## config.mk

```make
export PLATFORM = asap7
export DESIGN_NAME = keypad_scanner
export DESIGN_NICKNAME = d
export VERILOG_FILES = /design/src/rtl/calc_keys.sv /design/src/rtl/key_debounce_counter.sv /design/src/rtl/keypad_scanner.sv
export SDC_FILE = /design/constraint.sdc
export NUM_CORES = 1
export LEC_CHECK = 0
export BUFFER_PORTS_ARGS = -buffer_cell BUFx4_ASAP7_75t_R
export CORE_MARGIN = 1
export CORE_UTILIZATION = 60
export CORNER = TC
export CTS_BUF_LIST = BUFx4_ASAP7_75t_R BUFx8_ASAP7_75t_R BUFx16f_ASAP7_75t_R
export CTS_CLUSTER_DIAMETER = 8
export DETAILED_ROUTE_END_ITERATION = 6
export HOLD_SLACK_MARGIN = 15.0
export PLACE_DENSITY = 0.79
export SLEW_MARGIN = 25
export SYNTH_ARGS = -nofsm -noshare
export SYNTH_HDL_FRONTEND = slang
export SYNTH_SLANG_ARGS = --single-unit
export TNS_END_PERCENT = 100
```

## constraint.sdc

```tcl
# times in ps, capacitances in fF
create_clock -name clk -period 420 [get_ports clk]
set_input_delay 21 -clock clk [delete_from_list [all_inputs] [get_ports clk]]
set_output_delay 21 -clock clk [all_outputs]
set_load 2 [all_outputs]
```

## src/rtl/calc_keys.sv

```systemverilog
// rtl/calc_keys.sv - shared calculator keycode constants
// Purpose: 5-bit keycodes exchanged between the keypad scanner and the calculator core.
// Ports: none (package).
package calc_keys;

    localparam logic       DIGIT_PREFIX = 1'b1;   // digits are {1'b1, value[3:0]}

    localparam logic [4:0] KEY_SQR      = 5'b00001;
    localparam logic [4:0] KEY_CH_SIGN  = 5'b00010;
    localparam logic [4:0] KEY_EQUALS   = 5'b00011;
    localparam logic [4:0] KEY_CA       = 5'b00100;
    localparam logic [4:0] KEY_MULTI    = 5'b01001;
    localparam logic [4:0] KEY_SUB      = 5'b01010;
    localparam logic [4:0] KEY_ADD      = 5'b01011;
    localparam logic [4:0] KEY_CE       = 5'b01100;

endpackage

```

## src/rtl/key_debounce_counter.sv

```systemverilog
// rtl/key_debounce_counter.sv - consecutive-cycle counter used for press and release debounce
// Purpose: counts enabled cycles; done pulses on the LENGTH-th consecutive enabled cycle.
// Ports: clk, rst (async, active-high), en (count this cycle), clr (restart), done (length reached).
module key_debounce_counter #(
    parameter int LENGTH = 8
) (
    input  logic clk,
    input  logic rst,
    input  logic en,
    input  logic clr,
    output logic done
);

    localparam int             CW   = $clog2(LENGTH + 1);
    localparam logic [CW-1:0]  LAST = CW'(LENGTH - 1);
    localparam logic [CW-1:0]  ONE  = CW'(1);

    logic [CW-1:0] count;

    // done is combinational so the owner can act in the same cycle the run completes
    assign done = en && (count == LAST);

    always_ff @(posedge clk or posedge rst) begin
        if (rst) begin
            count <= '0;
        end else if (clr) begin
            count <= '0;
        end else if (en) begin
            count <= count + ONE;
        end
    end

endmodule

```

## src/rtl/keypad_scanner.sv

```systemverilog
// rtl/keypad_scanner.sv - 4x6 key matrix scanner with debounce and single newkey strobe
// Purpose: drives one column low at a time, synchronises rows, debounces press and release,
//          and emits one keycode with a one-cycle newkey strobe per physical press.
// Ports: clk, rst (async, active-high), row_n[3:0] (async, active-low rows),
//        col_n[5:0] (one-low column drive), keycode[4:0], newkey (strobe), key_down (held flag).
module keypad_scanner
    import calc_keys::*;
#(
    parameter int SETTLE_CYCLES   = 16,
    parameter int DEBOUNCE_CYCLES = 500000
) (
    input  logic       clk,
    input  logic       rst,
    input  logic [3:0] row_n,
    output logic [5:0] col_n,
    output logic [4:0] keycode,
    output logic       newkey,
    output logic       key_down
);

    typedef enum logic [1:0] {SCAN, DEBOUNCE, EMIT, HELD} state_t;

    localparam int            SW          = $clog2(SETTLE_CYCLES + 1);
    localparam logic [SW-1:0] SETTLE_LAST = SW'(SETTLE_CYCLES);
    localparam logic [SW-1:0] SETTLE_ONE  = SW'(1);

    state_t        state;
    logic [2:0]    col;
    logic [SW-1:0] settle_cnt;
    logic [3:0]    pattern;
    logic [3:0]    row_meta;
    logic [3:0]    row_s;
    logic          row_idle;
    logic          row_match;
    logic          cnt_en;
    logic          cnt_done;

    function automatic logic [2:0] next_col(input logic [2:0] c);
        return (c == 3'd5) ? 3'd0 : c + 3'd1;
    endfunction

    function automatic logic [5:0] col_drive(input logic [2:0] c);
        return ~(6'b000001 << c);
    endfunction

    // Lowest-index low row wins when several rows of one column are low.
    function automatic logic [4:0] key_map(input logic [2:0] c, input logic [3:0] rows);
        logic [1:0] r;
        logic [4:0] code;
        if (!rows[0])      r = 2'd0;
        else if (!rows[1]) r = 2'd1;
        else if (!rows[2]) r = 2'd2;
        else               r = 2'd3;
        code = {DIGIT_PREFIX, r, c[1:0]};
        if (c == 3'd4) begin
            case (r)
                2'd0:    code = KEY_CA;
                2'd1:    code = KEY_CE;
                2'd2:    code = KEY_SQR;
                default: code = KEY_CH_SIGN;
            endcase
        end else if (c == 3'd5) begin
            case (r)
                2'd0:    code = KEY_ADD;
                2'd1:    code = KEY_SUB;
                2'd2:    code = KEY_MULTI;
                default: code = KEY_EQUALS;
            endcase
        end
        return code;
    endfunction

    // Two-flop synchroniser; row_n is asynchronous to clk.
    always_ff @(posedge clk or posedge rst) begin
        if (rst) begin
            row_meta <= 4'b1111;
            row_s    <= 4'b1111;
        end else begin
            row_meta <= row_n;
            row_s    <= row_meta;
        end
    end

    assign row_idle  = (row_s == 4'b1111);
    assign row_match = (row_s == pattern);

    // One counter serves both phases: stable press in DEBOUNCE, stable release in HELD.
    // Any cycle that does not extend the current run clears it.
    assign cnt_en = ((state == DEBOUNCE) && row_match) || ((state == HELD) && row_idle);

    key_debounce_counter #(
        .LENGTH (DEBOUNCE_CYCLES)
    ) u_debounce (
        .clk  (clk),
        .rst  (rst),
        .en   (cnt_en),
        .clr  (!cnt_en),
        .done (cnt_done)
    );

    always_ff @(posedge clk or posedge rst) begin
        if (rst) begin
            state      <= SCAN;
            col        <= 3'd0;
            col_n      <= 6'b111110;
            settle_cnt <= '0;
            pattern    <= 4'b1111;
            keycode    <= 5'b00000;
            newkey     <= 1'b0;
            key_down   <= 1'b0;
        end else begin
            newkey <= 1'b0;
            case (state)
                SCAN: begin
                    if (settle_cnt != SETTLE_LAST) begin
                        settle_cnt <= settle_cnt + SETTLE_ONE;
                    end else begin
                        settle_cnt <= '0;
                        if (row_idle) begin
                            col   <= next_col(col);
                            col_n <= col_drive(next_col(col));
                        end else begin
                            pattern <= row_s;
                            state   <= DEBOUNCE;
                        end
                    end
                end
                DEBOUNCE: begin
                    if (!row_match) begin
                        state <= SCAN;
                    end else if (cnt_done) begin
                        // outputs are registered, so they are loaded on entry to EMIT
                        keycode  <= key_map(col, pattern);
                        newkey   <= 1'b1;
                        key_down <= 1'b1;
                        state    <= EMIT;
                    end
                end
                EMIT: begin
                    state <= HELD;
                end
                HELD: begin
                    if (cnt_done) begin
                        key_down <= 1'b0;
                        col      <= next_col(col);
                        col_n    <= col_drive(next_col(col));
                        state    <= SCAN;
                    end
                end
                default: state <= SCAN;
            endcase
        end
    end

endmodule
```

## asap7_excerpts/config.mk

```make
# Some lines of asap7/config.mk
# A value set with ?= is a default, which the design's own settings replace.
export DONT_USE_CELLS          = *x1p*_ASAP7* *xp*_ASAP7*
export DONT_USE_CELLS          += SDF* ICG*
export IO_PLACER_H             ?= M4
export IO_PLACER_V             ?= M5
export PLACE_DENSITY ?= 0.60
export MIN_ROUTING_LAYER       ?= M2
export MIN_CLK_ROUTING_LAYER   ?= M4
export MAX_ROUTING_LAYER       ?= M7
```

## asap7_excerpts/tech.lef

```lef
# Some lines of asap7/lef/asap7_tech_1x_201209.lef
LAYER M2
  TYPE ROUTING ;
  DIRECTION HORIZONTAL ;
  WIDTH 0.018 ;
  PITCH 0.045 0.036 ;
END M2
LAYER M3
  TYPE ROUTING ;
  DIRECTION VERTICAL ;
  PITCH 0.036 ;
  WIDTH 0.018 ;
END M3
LAYER M4
  TYPE ROUTING ;
  DIRECTION HORIZONTAL ;
  PITCH 0.048 ;
  WIDTH 0.024 ;
END M4
LAYER M5
  TYPE ROUTING ;
  DIRECTION VERTICAL ;
  PITCH 0.048 ;
  WIDTH 0.024 ;
END M5
LAYER M6
  TYPE ROUTING ;
  DIRECTION HORIZONTAL ;
  PITCH 0.064 ;
  WIDTH 0.032 ;
END M6
LAYER M7
  TYPE ROUTING ;
  DIRECTION VERTICAL ;
  PITCH 0.064 ;
  WIDTH 0.032 ;
  TYPE ROUTING ;
  DIRECTION VERTICAL ;
END M7
# Some lines of asap7/lef/asap7sc7p5t_28_R_1x_220121a.lef
SITE asap7sc7p5t
  CLASS CORE ;
  SIZE 0.054 BY 0.270 ;
END asap7sc7p5t
```

## asap7_excerpts/setRC.tcl

```tcl
# Some lines of asap7/setRC.tcl
# kohm/um and fF/um, for estimates until the routed wires are extracted.
set_layer_rc -layer M2 -resistance 4.62311E-02 -capacitance 1.84542E-01
set_layer_rc -layer M3 -resistance 3.63251E-02 -capacitance 1.53955E-01
set_layer_rc -layer M4 -resistance 2.03083E-02 -capacitance 1.89434E-01
set_layer_rc -layer M5 -resistance 1.93005E-02 -capacitance 1.71593E-01
set_layer_rc -layer M6 -resistance 1.18619E-02 -capacitance 1.76146E-01
set_layer_rc -layer M7 -resistance 1.25311E-02 -capacitance 1.47030E-01
set_wire_rc -signal -resistance 3.23151E-02 -capacitance 1.73323E-01
set_wire_rc -clock -resistance 5.13971E-02 -capacitance 1.44549E-01
```

## asap7_excerpts/cells.lib

```liberty
/* Excerpt of the cell library that the flow read, with its values unchanged. It holds, for a
   selection of cell families, the type with the most instances after synthesis of run 1. Some cells
   of the worst setup path after layout of run 1 are included. Delay tables are given for some arcs
   of that path, cut to the rows and columns near its slews and loads. Where several tables fit an
   arc's edges, the slowest sets its delay; tables that set no delay on this path are left out. The
   other tables are samples, cut to their first index points. Units and nominal conditions, the same
   in each file, are given once. Everything else is left out. */
/* asap7/lib/NLDM/asap7sc7p5t_INVBUF_RVT_TT_nldm_220122.lib.gz */
library (asap7sc7p5t_INVBUF_RVT_TT_nldm_211120) {
  delay_model : table_lookup;
  capacitive_load_unit (1,ff);
  leakage_power_unit : "1pW";
  time_unit : "1ps";
  voltage_unit : "1V";
  nom_temperature : 25;
  nom_voltage : 0.7;
  operating_conditions (PVT_0P7V_25C) {
    process : 1;
    temperature : 25;
    voltage : 0.7;
  }
  cell (INVx1_ASAP7_75t_R) {
    area : 0.04374;
    leakage_power () {
      value : 51.1588;
    }
    pin (Y) {
      direction : output;
      function : "!A";
    }
    pin (A) {
      direction : input;
      capacitance : 0.619928;
      rise_capacitance : 0.619928;
      fall_capacitance : 0.619647;
    }
  }
}
/* asap7/lib/NLDM/asap7sc7p5t_SEQ_RVT_TT_nldm_220123.lib */
library (asap7sc7p5t_SEQ_RVT_TT_nldm_220123) {
  lu_table_template (delay_template_7x7) {
    variable_1 : input_net_transition;
    variable_2 : total_output_net_capacitance;
  }
  power_lut_template (passive_power_template_7x1) {
    variable_1 : input_transition_time;
  }
  cell (DFFASRHQNx1_ASAP7_75t_R) {
    area : 0.37908;
    leakage_power () {
      value : 288.555;
    }
    pin (QN) {
      direction : output;
      function : "IQN";
      timing () {
        related_pin : "CLK";
        timing_sense : non_unate;
        timing_type : rising_edge;
        cell_fall (delay_template_7x7) {
          index_1 ("20, 40, 80");
          index_2 ("2.88, 5.76");
          values ( \
            "72.3062, 85.7377", \
            "77.9739, 91.4094", \
            "86.1947, 99.6339" \
          );
        }
      }
    }
    pin (CLK) {
      direction : input;
      capacitance : 0.462899;
      rise_capacitance : 0.462899;
      fall_capacitance : 0.461096;
      internal_power () {
        when : "(!D * !RESETN * !SETN * !QN)";
        rise_power (passive_power_template_7x1) {
          index_1 ("5, 10, 20");
          values ( \
            "0.267014, 0.264108, 0.259228" \
          );
        }
      }
    }
    pin (D) {
      direction : input;
      capacitance : 0.561679;
      rise_capacitance : 0.561679;
      fall_capacitance : 0.558755;
    }
    pin (RESETN) {
      direction : input;
      capacitance : 0.73979;
      rise_capacitance : 0.73979;
      fall_capacitance : 0.737324;
    }
    pin (SETN) {
      direction : input;
      capacitance : 1.07945;
      rise_capacitance : 1.07724;
      fall_capacitance : 1.07945;
    }
    ff (IQN,IQNN) {
      clear : "!SETN";
      clocked_on : "CLK";
      next_state : "!D";
      preset : "!RESETN";
    }
  }
}
/* asap7/lib/NLDM/asap7sc7p5t_SIMPLE_RVT_TT_nldm_211120.lib.gz */
library (asap7sc7p5t_SIMPLE_RVT_TT_nldm_211120) {
  lu_table_template (delay_template_7x7_x1) {
    variable_1 : input_net_transition;
    variable_2 : total_output_net_capacitance;
  }
  cell (AND2x4_ASAP7_75t_R) {
    area : 0.1458;
    pin (Y) {
      direction : output;
      function : "(A * B)";
      timing () {
        related_pin : "B";
        timing_sense : positive_unate;
        timing_type : combinational;
        cell_rise (delay_template_7x7_x1) {
          index_1 ("5, 10, 20");
          index_2 ("2.88, 5.76");
          values ( \
            "18.6756, 22.2682", \
            "20.1789, 23.7591", \
            "23.3771, 26.9482" \
          );
        }
      }
    }
    pin (A) {
      direction : input;
      capacitance : 1.02282;
      rise_capacitance : 1.02282;
      fall_capacitance : 1.00014;
    }
    pin (B) {
      direction : input;
      capacitance : 0.986417;
      rise_capacitance : 0.98545;
      fall_capacitance : 0.986417;
    }
  }
  cell (AND3x1_ASAP7_75t_R) {
    area : 0.08748;
    leakage_power () {
      value : 100.76;
    }
    pin (Y) {
      direction : output;
      function : "(A * B * C)";
    }
    pin (A) {
      direction : input;
      capacitance : 0.589755;
      rise_capacitance : 0.589102;
      fall_capacitance : 0.589755;
    }
    pin (B) {
      direction : input;
      capacitance : 0.553015;
      rise_capacitance : 0.553015;
      fall_capacitance : 0.541101;
    }
    pin (C) {
      direction : input;
      capacitance : 0.55229;
      rise_capacitance : 0.55229;
      fall_capacitance : 0.539277;
    }
  }
  cell (NAND2x1_ASAP7_75t_R) {
    area : 0.08748;
    leakage_power () {
      value : 91.2355;
    }
    pin (Y) {
      direction : output;
      function : "(!A) + (!B)";
    }
    pin (A) {
      direction : input;
      capacitance : 0.990183;
      rise_capacitance : 0.990183;
      fall_capacitance : 0.953971;
    }
    pin (B) {
      direction : input;
      capacitance : 0.990331;
      rise_capacitance : 0.988843;
      fall_capacitance : 0.990331;
    }
  }
  cell (OR3x1_ASAP7_75t_R) {
    area : 0.08748;
    pin (Y) {
      direction : output;
      function : "(A) + (B) + (C)";
      timing () {
        related_pin : "A";
        timing_sense : positive_unate;
        timing_type : combinational;
        cell_fall (delay_template_7x7_x1) {
          index_1 ("20, 40, 80, 160");
          index_2 ("2.88, 5.76, 11.52");
          values ( \
            "39.1567, 49.4658, 68.614", \
            "44.7739, 55.0552, 74.2353", \
            "53.1983, 63.8639, 83.2008", \
            "65.3853, 75.8466, 95.5756" \
          );
        }
      }
    }
    pin (A) {
      direction : input;
      capacitance : 0.591509;
      rise_capacitance : 0.591509;
      fall_capacitance : 0.589412;
    }
    pin (B) {
      direction : input;
      capacitance : 0.553062;
      rise_capacitance : 0.541743;
      fall_capacitance : 0.553062;
    }
    pin (C) {
      direction : input;
      capacitance : 0.553348;
      rise_capacitance : 0.540973;
      fall_capacitance : 0.553348;
    }
  }
  cell (OR5x1_ASAP7_75t_R) {
    area : 0.11664;
    pin (Y) {
      direction : output;
      function : "(A) + (B) + (C) + (D) + (E)";
      timing () {
        related_pin : "A";
        timing_sense : positive_unate;
        timing_type : combinational;
        cell_fall (delay_template_7x7_x1) {
          index_1 ("20, 40, 80");
          index_2 ("2.88, 5.76, 11.52");
          values ( \
            "51.4692, 63.3391, 83.8925", \
            "56.6735, 68.7139, 89.2753", \
            "66.1094, 78.1715, 98.5103" \
          );
        }
      }
      timing () {
        related_pin : "E";
        timing_sense : positive_unate;
        timing_type : combinational;
        cell_fall (delay_template_7x7_x1) {
          index_1 ("20, 40, 80");
          index_2 ("5.76, 11.52");
          values ( \
            "72.0801, 92.6114", \
            "75.3126, 95.836", \
            "80.4544, 101.062" \
          );
        }
      }
    }
    pin (A) {
      direction : input;
      capacitance : 0.516661;
      rise_capacitance : 0.516661;
      fall_capacitance : 0.515297;
    }
    pin (B) {
      direction : input;
      capacitance : 0.469667;
      rise_capacitance : 0.458156;
      fall_capacitance : 0.469667;
    }
    pin (C) {
      direction : input;
      capacitance : 0.468006;
      rise_capacitance : 0.456165;
      fall_capacitance : 0.468006;
    }
    pin (D) {
      direction : input;
      capacitance : 0.468636;
      rise_capacitance : 0.457041;
      fall_capacitance : 0.468636;
    }
    pin (E) {
      direction : input;
      capacitance : 0.505944;
      rise_capacitance : 0.493509;
      fall_capacitance : 0.505944;
    }
  }
  cell (XOR2x2_ASAP7_75t_R) {
    area : 0.16038;
    pin (Y) {
      direction : output;
      function : "(A * !B) + (!A * B)";
      timing () {
        related_pin : "B";
        timing_sense : negative_unate;
        timing_type : combinational;
        when : "A";
        cell_rise (delay_template_7x7_x1) {
          index_1 ("20, 40, 80");
          index_2 ("1.44, 2.88");
          values ( \
            "37.7394, 41.5295", \
            "43.6157, 47.4716", \
            "52.0016, 55.7896" \
          );
        }
      }
    }
    pin (A) {
      direction : input;
      capacitance : 0.920837;
      rise_capacitance : 0.839147;
      fall_capacitance : 0.920837;
    }
    pin (B) {
      direction : input;
      capacitance : 0.972031;
      rise_capacitance : 0.972031;
      fall_capacitance : 0.964337;
    }
  }
}
```

# Yosys cells after proc, flatten, opt, wreduce, memory -nomap -nowiden
# Cells that the tools add are included.
[word_totals]
out_inout_bits = 13
input_bits = 6
regBits = 54
wordCells = 83
[classes]
eq_ne = 18
n_shift = 1
reduce_logical = 13
mux = 34
addsub = 3
bitwise_logic = 3
[op_table]
columns = ["op", "count"]
rows = [
  ["case mux 4 bit (3 select lines)", 2],
  ["two-way mux 2 bit", 10],
  ["adder 19 x 1 -> 19 bit (second input constant)", 1],
  ["equality test 19 bit (second input constant)", 1],
  ["two-way mux 19 bit", 1],
  ["two-way mux 6 bit", 3],
  ["two-way mux 5 bit", 3],
  ["two-way mux 3 bit", 4],
  ["inequality test 2 bit (second input constant)", 6],
  ["case mux 6 bit (2 select lines)", 1],
  ["AND reduction 4 bit", 3],
  ["case mux 2 bit (4 select lines)", 1],
  ["two-way mux 1 bit", 7],
  ["equality test 2 bit (second input constant)", 3],
  ["equality test 3 bit (second input constant)", 2],
  ["NOT 6 bit", 1],
  ["case mux 3 bit (2 select lines)", 1],
  ["AND reduction 3 bit", 2],
  ["<< shifter 1 x 3 -> 6 bit (first input constant)", 1],
  ["adder 5 x 1 -> 5 bit (second input constant)", 1],
  ["inequality test 5 bit (second input constant)", 1],
  ["equality test 2 x 1 -> 1 bit (second input constant)", 2],
  ["equality test 4 bit", 1],
  ["equality test 4 bit (second input constant)", 1],
  ["other kinds (8)", 13],
]

# Depth between registers and ports, before layout
# Gate-level depths: netlist of run 1.
[logic_depth]
word_depth = 11
depth_mapped = 7

# Modules after synthesis
# From an unflattened synthesis of run 1, not the netlist that was laid out.
[unflattened]
cells_unflattened = 289
area_unflattened_um2 = 42.603
[by_module_without_submodules]
columns = ["module", "cells_each", "area_per_inst_um2", "seq_area_each_um2", "instances"]
rows = [
  ["keypad_scanner", 168, 25.238, 13.268, 1],
  ["key_debounce_counter", 121, 17.365, 7.203, 1],
]

# Least setup slack after synthesis of run 1
# Ideal clock, no wire load.
[synth_path]
path_kind = "register to register"
startpoint = "register u_debounce.count[0]"
endpoint = "register u_debounce.count[17]"
arrival_ps = 310.1
setup_time_ps = 18.5
path_stages_with_launch = 8
path_buffers = 2
slack_ps = 91.3
cell_sequence = "DFFASRHQNx1 -> OR5x1 -> BUFx3 -> OR5x1 -> BUFx6f -> OR3x1 -> XOR2x2 -> AND2x4"
[synth_via]
elab_chain_len = 2
[synth_lines]
columns = ["item", "line_no", "text"]
rows = [
  ["start, declared", "key_debounce_counter.sv:18", "logic [CW-1:0] count;"],
  ["start signal, assigned", "key_debounce_counter.sv:29", "count <= count + ONE;"],
  ["adder 19 x 1 -> 19 bit", "key_debounce_counter.sv:29", ""],
  ["two-way mux 19 bit", "key_debounce_counter.sv:26", "end else if (clr) begin"],
]
# No other way between the ends.
# A chain may end at the register's enable or synchronous reset.

# Final worst setup path of run 1
# Ends and elaborated chain as after synthesis.

# Cells and area after synthesis of run 1, for the excerpt's cell types
[synth_cells_by_type]
columns = ["cell_type", "count", "area_um2"]
rows = [
  ["DFFASRHQNx1", 54, 20.470],
  ["INVx1", 32, 1.400],
  ["NAND2x1", 22, 1.925],
  ["AND3x1", 18, 1.575],
  ["OR3x1", 13, 1.137],
  ["XOR2x2", 5, 0.802],
  ["AND2x4", 2, 0.292],
  ["OR5x1", 2, 0.233],
  ["other types (24)", 103, 11.037],
  ["total", 251, 38.870],
]

# Slew, load and delay along the final worst setup path of run 1
# Loads are pin plus wire capacitance. Wire resistance can move a delay away from a plain table lookup.
[layout_launch]
path_kind = "register to register"
launch_clock_arrival_ps = 58.9
[layout_path_arcs]
columns = ["cell_type", "pins", "edge_in_out", "input_wire_delay_ps", "in_slew_ps", "output_load_fF", "cell_delay_ps", "out_arrival_ps"]
rows = [
  ["DFFASRHQNx1", "CLK->QN", "rise->fall", 0.0, 29.8, 4.46, 82.3, 141.1],
  ["OR5x1", "A->Y", "fall->fall", 0.4, 50.8, 4.96, 67.8, 209.3],
  ["OR5x1", "E->Y", "fall->fall", 0.3, 47.8, 7.49, 81.9, 291.5],
  ["OR3x1", "A->Y", "fall->fall", 1.4, 65.1, 3.34, 51.6, 344.5],
  ["XOR2x2", "B->Y", "fall->rise", 0.2, 31.2, 1.05, 40.0, 384.7],
  ["AND2x4", "B->Y", "rise->rise", 0.1, 11.4, 0.60, 17.8, 402.5],
]
[layout_capture]
arrival_ps = 402.6
t_required_ps = 463.6
slack_ps = 61.0

==> results.md, run 1 <==
- Synth top area share: 52.7%
- Number of synthesized register bits: 54
- Rows: 29
- CTS clk-pin slew, worst paths: 31 ps
- Die area: 101 µm²
- CP Capture Type: flip-flop
- Global Route Usage Sum: 7.39%
- GP Congestion: around 0.53
- First-pass GRT wire length: 970 µm
- Leak pwr: ~0.032 µW
- Clock root buffer: BUFx4
- Die width: ~10 µm
- Syn Inst Count: 251
- Startpoint Class: flip-flop
- DP HPWL: 397 µm
- Clock Sinks: 54
- Status: finished clean
- Synth area leader: DFFASRHQNx1
- Share of cells above drive strength 1: between 20% and 30%
- Syn Area/Cell: 0.155 µm²
- Launching point of the worst reg2reg path: u_debounce.count[0]
- Synth warn: 1
- DRC viols: 0
- Ys flop type: DFFASRHQNx1
- CTS tree: done
- First-pass iteration count of the detailed router: 4
- Worst path max stage delay: roughly 82 ps
- Most used cell along the critical path: OR5x1
- IO buf count: 18
- Top cells by count, synth: DFFASRHQNx1 (54), INVx1 (32), NAND2x1 (22)
- Cell Chain, Critical Path: OR5x1, OR5x1, OR3x1, XOR2x2, AND2x4
- Final-report setup violation count: 0
- Worst-Margin Slew: 110 ps
- Most common cell in the netlist: DFFASRHQNx1
- Grt ovf: 0
- Power Density: 7940 nW/µm²
- Sequential area share after synthesis: a little over half
- Max Slew Vio Count: 0
- Slew HR: 65.5%
- IO Pins: 19
- Final #Nets: between 300 and 400
- Setup TNS: 0 ps
- Max cap viols: 0
- Vias in the first global route: 2192
- Worst hold slack: 16.6 ps
- Setup Buffers After CTS: 0
- Initial Util: 62.1%
- Maximum root-to-sink buffer count: 2
- P&R area growth vs syn: 18.9%
- Ant. Diodes: 0
- Largest net degree at the start of global routing: 55
- Endpoints failing hold: 0
- Max Clk Rate: 2790 MHz
- Drt total wl: 569 µm
- Hold_sp: row_n[3]
- Latest clock arrival within the worst-skew pair: between 50 and 60 ps
- Netlist cell types: 32
- Vias/cell: 6.17
- Floorplan Core Area: approximately 63 µm²
- H-tree depth reported by CTS: 2
- Hold Path Depth: 4
- Crit Path Class: reg2reg
- Hold EP: row_meta[3]
- Routed vias: between 2000 and 2500
- Detail Route Antenna Nets: 0
- Min-Delay Path Class: in2reg
- Total CTS buffers: 5
- Reg2reg setup slack: 61 ps
- CP max-delay cell: DFFASRHQNx1
- Die Y: 10.0 µm
- FF-to-FF End: u_debounce.count[17]
- Final min period: 359 ps
- Post-Syn Area: 38.9 µm²
- Async set-reset flop share out of synthesis: 100%
- DRT iter0 DRCs: 34
- CP required: 464 ps
- Ranking of synthesized cells by area: DFFASRHQNx1 (53%), NAND2x1 (5.0%), OA21x2 (4.5%), AND3x1 (4.1%), INVx1 (3.6%)
- WL/cell: 1.44 µm
- Crit-path max FO: 10
- Tcrit/Tclk final: 85.5%
- RSZ-0062 raised after global routing: false
- R2R depth: 5
- Peak VDD IR: 0.00256 V
- CP arrival: 403 ps
- Final Skew: 4.98 ps
-- timing repair --
| item | in CTS | in global routing |
|---|---|---|
| gates resized for setup | 0 | 0 |
| endpoints found under the hold margin | 58 | 0 |
| hold buffers | 14 | 0 |
-- cells in the final DEF, fill, tap and decap left out, types with 2 or more instances in the layout --
cell / n
NAND2x1: 22
AND2x4: 2
AND2x2: 6
XOR2x2: 5
BUFx4: 23
TIEHIx1: 54
OR2x2: 9
OR3x1: 13
NOR3x1: 2
DFFASRHQNx1: 54
AO32x1: 2
INVx1: 31
OAI21x1: 7
OA211x2: 3
XNOR2x2: 7
AND3x1: 18
NOR2x1: 5
AO21x1: 12
BUFx2: 14
OA21x2: 17
OR4x1: 7
AOI21x1: 6
OR5x1: 2
AND5x1: 2
AND4x1: 3
-- layout make-up --
type | count | area [µm²]
multi-input combinational | 156 | 16.3
fill | 311 | 16.4
tie | 54 | 2.36
timing repair buffer | 34 | 3.09
inverter | 32 | 1.41
clock buffer | 6 | 0.685
tap | 58 | 1.69
sequential | 54 | 20.5
clock inverter | 2 | 0.204
-- registers in the layout, summed over array words and instances, names as in the netlist --
name              count
row_meta              4
col                   3
state                 2
settle_cnt            5
keycode               5
newkey                1
pattern               4
key_down              1
u_debounce.count     19
col_n                 6
row_s                 4
-- kinds of logic (layout without fill, tap and decap cells) --
group / after synthesis / in the layout / synth area share, %
AND/OR/NAND/NOR: 93 / 93 / 22.5
flip-flops: 54 / 54 / 52.7
AO/OA/AOI/OAI: 51 / 51 / 14.4
buffers and inverters: 40 / 74 / 5.33
XOR/XNOR: 12 / 12 / 4.95
other: 1 / 54 / 0.113
-- worst max-delay path by stage --
| stage | from | endpoint | slack (ps) | cells after the start |
|---|---|---|---|---|
| final | u_debounce.count[0] | u_debounce.count[17] | 61 | 5 |
| after global routing | u_debounce.count[0] | u_debounce.count[17] | 54 | 5 |
| after CTS | u_debounce.count[0] | u_debounce.count[17] | 63 | 5 |
| after detailed placement | u_debounce.count[0] | u_debounce.count[17] | 69 | 5 |
| after global placement | u_debounce.count[0] | u_debounce.count[17] | 72 | 5 |
| after floorplan | u_debounce.count[0] | u_debounce.count[17] | 91 | 7 |
-- worst max-delay path: cells and delay by family (launching register included) --
kind | cells | cell delay (ps)
xor+xnor | 1 | 40
flops | 1 | 82
simple gates | 4 | 219
-- layer usage --
metal | routed length, µm | GRT usage [%] | up-vias
M2 | 200 | 16.4 | 1352
M3 | 304 | 15.7 | 120
M1 | - | - | 959
M6 | 0 | 0 | 0
M5 | 10 | 1.53 | 0
M7 | 0 | 0 | -
M4 | 53 | 2.29 | 12
-- report_power, final --
part / leakage [µW] / internal (µW) / switching (µW) / total (µW)
Combinational: 0.0224 / 72.1 / 49.0 / 121
Clock: 0.00109 / 32.6 / 48.6 / 81.2
Sequential: 0.00837 / 139 / 25.3 / 164
-- metrics by stage --
step | instance area (µm²) | total power, µW | utilization, % | setup WS (ps) | instances
6_report | 46.2 | 367 | 73.8 | 61.0 | 396
5_1_grt | 46.2 | 380 | 73.8 | 54.0 | 396
4_1_cts | 46.2 | 367 | 73.8 | 63.3 | 396
3_5_place_dp | 44.3 | 287 | 70.8 | 69.0 | 374
3_3_place_gp | 44.3 | 284 | 70.8 | 72.4 | 374
2_1_floorplan | 41.2 | 265 | - | 91.3 | 304
No activity file was read; power rests on OpenSTA's default activity.
==> run 2: changes to the inputs <==
--- a/config.mk
+++ b/config.mk
@@ -5,15 +5,16 @@
 export SDC_FILE = /design/constraint.sdc
 export NUM_CORES = 1
 export LEC_CHECK = 0
+export ABC_AREA = 1
 export BUFFER_PORTS_ARGS = -buffer_cell BUFx4_ASAP7_75t_R
 export CORE_MARGIN = 1
-export CORE_UTILIZATION = 60
+export CORE_UTILIZATION = 61
 export CORNER = TC
 export CTS_BUF_LIST = BUFx4_ASAP7_75t_R BUFx8_ASAP7_75t_R BUFx16f_ASAP7_75t_R
 export CTS_CLUSTER_DIAMETER = 8
 export DETAILED_ROUTE_END_ITERATION = 6
 export HOLD_SLACK_MARGIN = 15.0
-export PLACE_DENSITY = 0.79
+export PLACE_DENSITY = 0.8
 export SLEW_MARGIN = 25
 export SYNTH_ARGS = -nofsm -noshare
 export SYNTH_HDL_FRONTEND = slang
==> run 2 against run 1 <==
  * Utilization shrank 0.17 points
  * Clock power fell by 17%
  * Register-to-register slack better by 39 ps
  * Critical endpoint is now col[2]
==> results.md, run 2 <==
- Status: finished clean
- Startpoint Class: flip-flop
- Drt total wl: 693 µm
- Largest net degree at the start of global routing: 43
- Floorplan Core Area: 71.9 µm²
- Clock root buffer: BUFx4
- Min-Delay Path Class: in2reg
- Initial Util: between 60% and 70%
- Psw: 230 µW
- Synth warn: 1
- IO Pins: 19
- CTS clk-pin slew, worst paths: 29 ps
- Clock Sinks: 54
- Global Route Usage Sum: 8.15%
- Ant. Diodes: 0
- IO buf count: 18
- Top reg by flops: u_debounce.count
- Detail Route Antenna Nets: 0
- Die Y: around 11 µm
- Gate power share: 51.0%
- RSZ-0062 raised after global routing: false
- P&R area growth vs syn: 15.8%
- Die area: 114 µm²
- Vias in the first global route: 2631
- CP Capture Type: flip-flop
- Cell Int Power: between 200 and 300 µW
- Design Area, Final: 52.9 µm²
- Setup WS post-layout: around 100 ps
- Sequential area share after synthesis: between 40% and 50%
- Area post-placement: 51.2 µm²
- First-pass iteration count of the detailed router: 3
- Max cap viols: 0
- Final #Nets: 418
- CP max-delay cell: DFFASRHQNx1
- Finished Layout Cells: 474
- Power Density: 9790 nW/µm²
- Synth top area share: about 45%
- CP required: 460 ps
- Worst path max stage delay: 94 ps
- Sequential share of power: 36.0%
- Total CTS buffers: 5
- Latest clock arrival within the worst-skew pair: 59 ps
- Most common cell in the netlist: INVx1
- DRT iter0 DRCs: 56
- Fillers: ~390
- Final Skew: 5.04 ps
- Vias/cell: 5.91
- Cell Chain, Critical Path: NOR2x2, AND3x2, INVx1, OAI21x1, NAND2x1, AOI21x1, NAND3x1, NAND2x2
- Max Slew Vio Count: 0
- GP Congestion: 0.559
- CTS tree: done
- Crit-path max FO: 8
- Setup Buffers After CTS: 0
- Crit path buf inv count: 1
- Tcrit/Tclk final: around 76%
- Largest register FFs: 19
- Endpoints failing hold: 0
- Peak VDD IR: about 0.0038 V
- Syn Inst Count: 323
- Share of cells above drive strength 1: 23.5%
- DRC viols: 0
- Worst-Margin Slew: 224 ps
- Setup TNS: 0 ps
- Final-report setup violation count: 0
- Ys flop type: DFFASRHQNx1
- DP HPWL: 535 µm
- Rows: 31
- Synth area leader: DFFASRHQNx1
- Pre-CTS setup slack: ~100 ps
- Most Crowded Layer GR: M2
- Grt M3 use: 16.5%
- Clock network power share: 13.0%
- Final min period: 320 ps
- Async set-reset flop share out of synthesis: between 90% and 100%
- Syn Area/Cell: 0.142 µm²
- Grt ovf: 0
- Most frequent cells in the layout: INVx1 (56), DFFASRHQNx1 (54), TIEHIx1 (54)
- PostCTS Resize Cnt: 0
- Maximum root-to-sink buffer count: 2
- H-tree depth reported by CTS: 2
- Max Clk Rate: 3130 MHz
- Crit path max-delay family: simple AND/OR/NAND/NOR gates
- Largest regs: u_debounce.count (19), col_n (6)
- Post-CTS Hold Buffers: 13
- Slew HR: 30.0%
- Sw frac: roughly 44%
- Die width: 10.7 µm
- Leak pwr: 0.0351 µW
- Netlist cell types: 34
- Post-Syn Area: 45.7 µm²
- M4 GRT Util: 1.95%
- Top cells by count, synth: INVx1 (57), DFFASRHQNx1 (54), NAND2x1 (38)
- WL/cell: roughly 1.5 µm
- GRT M2 Usage: 19.7%
- First-pass GRT wire length: 1200 µm
- Number of synthesized register bits: 54
- Commonest non-fill, non-tap cell in the layout: INVx1
- Dpl cells: 452
- Crit Path Class: reg2reg
- CP arrival: 360 ps
- Routed vias: roughly 2800
- Ranking of synthesized cells by area: DFFASRHQNx1 (45%), NAND2x1 (7.3%), INVx1 (5.5%), NOR2x1 (5.4%), NAND3x1 (4.6%)
run 2: cell types whose count changed after synthesis, sizes merged, moves of 9 or more:
cell	delta
NAND2	+26
OAI21	+9
NAND3	+12
INV	+31
NOR2	+28
run 2: power by group through the flow:
stage	logic (µW)	registers, µW	clock network [µW]
after floorplan	249	181	0
after global placement	259	190	0
after detailed placement	262	191	0
after CTS	265	187	69.7
after global routing	277	189	73.7
final	264	187	67.4
run 2: through the flow:
step / power [µW] / util [%] / hold WS (ps)
4_1_cts: 522 / 73.5 / 16.4
3_5_place_dp: 453 / 71.3 / 33.6
6_report: 518 / 73.7 / 19.9
5_1_grt: 539 / 73.7 / 17.0
2_1_floorplan: 429 / - / 10.6
3_3_place_gp: 449 / 71.3 / 33.5
run 2: path summary, 6_finish.rpt:
path / startpoint / end / slack, ps / cells after the start
max in group asynchronous: rst / state[0] / 272 / 4
worst max-delay path: state[0] / col[2] / 100 / 8
worst min-delay path: row_n[3] / row_meta[3] / 20 / 4
min in group asynchronous: rst / keycode[3] / 24 / 3
worst min register to register: row_meta[3] / row_s[3] / 46 / 1
worst max register to register: state[0] / col[2] / 100 / 8
run 2: cells by family after synthesis:
group	synth area share [%]
AO/OA/AOI/OAI	10.6
XOR/XNOR	4.94
buffers and inverters	7.81
flip-flops	44.8
other	0.0957
AND/OR/NAND/NOR	31.8
run 2: final cells by class:
cell class                 instances  area (µm²)  area share, %
clock inverter                     2       0.117          0.220
timing repair buffer              35        3.11           5.87
tap                               62        1.81           3.42
sequential                        54        20.5           38.7
multi-input combinational        199        21.6           40.9
tie                               54        2.36           4.46
inverter                          63        2.93           5.54
clock buffer                       5       0.510          0.964
run 2: tightest hold or removal path: cells and delay by family:
kind / cells / cell delay, ps
buffers and inverters: 4 / 75
run 2: per-layer routing:
layer  wire length (µm)  part of all wire, %
M4                   49                  7.1
M3                  346                   50
M7                    0                    0
M6                    0                    0
M2                  283                   41
M5                   13                  1.9
==> run 3: changes to the inputs <==
--- a/config.mk
+++ b/config.mk
@@ -8,13 +8,13 @@
 export ABC_AREA = 1
 export BUFFER_PORTS_ARGS = -buffer_cell BUFx4_ASAP7_75t_R
 export CORE_MARGIN = 1
-export CORE_UTILIZATION = 61
+export CORE_UTILIZATION = 55
 export CORNER = TC
 export CTS_BUF_LIST = BUFx4_ASAP7_75t_R BUFx8_ASAP7_75t_R BUFx16f_ASAP7_75t_R
 export CTS_CLUSTER_DIAMETER = 8
 export DETAILED_ROUTE_END_ITERATION = 6
 export HOLD_SLACK_MARGIN = 15.0
-export PLACE_DENSITY = 0.8
+export PLACE_DENSITY = 0.76
 export SLEW_MARGIN = 25
 export SYNTH_ARGS = -nofsm -noshare
 export SYNTH_HDL_FRONTEND = slang
==> constraint.sdc (replaced) <==
# times in ps, capacitances in fF
create_clock -name clk -period 284 [get_ports clk]
set_input_delay 14.2 -clock clk [delete_from_list [all_inputs] [get_ports clk]]
set_output_delay 14.2 -clock clk [all_outputs]
set_load 2 [all_outputs]
==> run 3 against run 2 <==
  * Wire length is 1.9% higher
  * Final cell count is 8.4% higher
  * Sequential share of layout area is 2.4 points lower
  * Critical path type unchanged
  * Critical path depth is 1 lower
==> results.md, run 3 (synthesized netlist as in run 2, its figures left out) <==
- Status: finished clean
- Power Density: roughly 15000 nW/µm²
- Rows: 33
- Design Area, Final: 56.4 µm²
- Cell Chain, Critical Path: OR3x1, NOR2x1, NAND2x1, OAI21x1, BUFx6f, NAND3x1, XOR2x2
- DP HPWL: about 550 µm
- CP max-delay cell: DFFASRHQNx1
- Gate power share: 55.0%
- Worst path max stage delay: 81 ps
- Endpoints failing hold: 0
- Floorplan Core Area: a little over 80 µm²
- Largest register FFs: 19
- Ant. Diodes: 0
- Final min period: 275 ps
- Grt ovf: 0
- GP Congestion: 0.580
- DRC viols: 0
- Top reg by flops: u_debounce.count
- Sw frac: 43.4%
- Die area: 124 µm²
- Min-Delay Path Class: in2async
- Global Route Usage Sum: 7.39%
- IO Pins: 19
- Total Power: 824 µW
- IO buf count: 18
- CP required: roughly 330 ps
- CP Capture Type: flip-flop
- Leak pwr: 0.0417 µW
- Die width: 11.1 µm
- Most frequent cells in the layout: INVx1 (56), DFFASRHQNx1 (54), TIEHIx1 (54)
- Crit path buf inv count: 1
- Final Skew: 4.58 ps
- Clock root buffer: BUFx4
- Dpl cells: 484
- Crit-path max FO: 5
- First-pass iteration count of the detailed router: 3
- Maximum root-to-sink buffer count: 2
- Vias/cell: 5.85
- Detail Route Antenna Nets: 0
- Cell Int Power: 466 µW
- WL/cell: 1.37 µm
- Worst hold slack: 17.6 ps
- Fillers: about 430
- Clock Sinks: 54
- Crit path max-delay family: simple AND/OR/NAND/NOR gates
- DRT iter0 DRCs: 75
- Psw: 357 µW
- Sequential share of power: 31.4%
- Max Clk Rate: 3630 MHz
- H-tree depth reported by CTS: 2
- P&R area growth vs syn: 23.4%
- CTS clk-pin slew, worst paths: 31 ps
- CP arrival: around 320 ps
- Clock network power share: 13.6%
- Initial Util: roughly 57%
- Slew HR: 72.2%
- Largest net degree at the start of global routing: 20
- Vias in the first global route: 2862
- Worst-Margin Slew: approximately 89 ps
- Latest clock arrival within the worst-skew pair: 59 ps
- Final #Nets: 453
- Largest regs: u_debounce.count (19), col_n (6)
- Tcrit/Tclk final: between 90% and 100%
- Routed vias: 3006
- PostCTS Resize Cnt: 0
- First-pass GRT wire length: around 1200 µm
- Commonest non-fill, non-tap cell in the layout: INVx1
- Crit Path Class: reg2reg
- Max Slew Vio Count: 0
- Final-report setup violation count: 0
- Share of cells above drive strength 1: 29.7%
- Drt total wl: 706 µm
- Finished Layout Cells: 514
- Die Y: 11.1 µm
- Setup TNS: 0 ps
- Peak VDD IR: 0.00537 V
- Total CTS buffers: 5
- Max cap viols: 0
- Startpoint Class: flip-flop
- Area post-placement: 54.0 µm²
- CTS tree: done
==> run 3: changes by cell type in the layout (fill, tap and decap cells not counted), sizes merged <==
cell / delta
BUF: +35
INV: +1
==> run 3: routing by layer <==
| layer | up-vias | share of wire (%) | routed length (µm) | GRT usage, % |
|---|---|---|---|---|
| M1 | 1198 | - | - | - |
| M2 | 1664 | 40 | 282 | 17.7 |
| M3 | 133 | 50 | 356 | 15.1 |
| M4 | 11 | 7.9 | 56 | 1.99 |
| M5 | 0 | 1.4 | 10 | 1.26 |
| M6 | 0 | 0 | 0 | 0 |
| M7 | - | 0 | 0 | 0 |
==> run 3: layout make-up <==
class	count	area [µm²]	area share, %
clock buffer	5	0.510	0.904
clock inverter	3	0.248	0.439
inverter	63	2.93	5.19
multi-input combinational	199	21.6	38.3
sequential	54	20.5	36.3
tap	66	1.92	3.41
tie	54	2.36	4.19
timing repair buffer	70	6.34	11.2
==> run 3: power groups by stage <==
stage	sequential [µW]	combinational, µW	clock [µW]
finish	259	453	112
global route	262	474	120
CTS	259	450	113
detailed placement	265	445	0
global placement	264	441	0
floorplan	267	368	0
==> run 3: what timing repair did <==
| action | in CTS | in global routing |
|---|---|---|
| hold buffers | 19 | 0 |
| endpoints found under the setup margin | 8 | 8 |
| pin swaps | 1 | 2 |
| endpoints found under the hold margin | 21 | 0 |
| setup buffers | 1 | 2 |
==> run 3: worst paths after layout <==
| check | slack [ps] | to | start | cells past startpoint |
|---|---|---|---|---|
| setup / recovery | 9 | state[0] | u_debounce.count[8] | 7 |
| max in group asynchronous | 189 | col_n[5] | rst | 5 |
| hold reg to reg | 46 | row_s[2] | row_meta[2] | 1 |
| hold / removal | 18 | row_s[0] | rst | 4 |
| setup reg to reg | 9 | state[0] | u_debounce.count[8] | 7 |
| min in group clk | 26 | row_meta[0] | row_n[0] | 5 |
==> run 3: through the flow <==
stage	utilization, %	setup WS [ps]
3_5_place_dp	66.8	3.15
6_report	69.8	8.86
2_1_floorplan	-	-1.98
5_1_grt	69.8	-0.183
3_3_place_gp	66.8	6.14
4_1_cts	69.5	1.16
==> run 3: worst min-delay path, stage by stage <==
cell and delay (ps):
BUFx2 15, BUFx4 24, BUFx2 19, INVx2 33
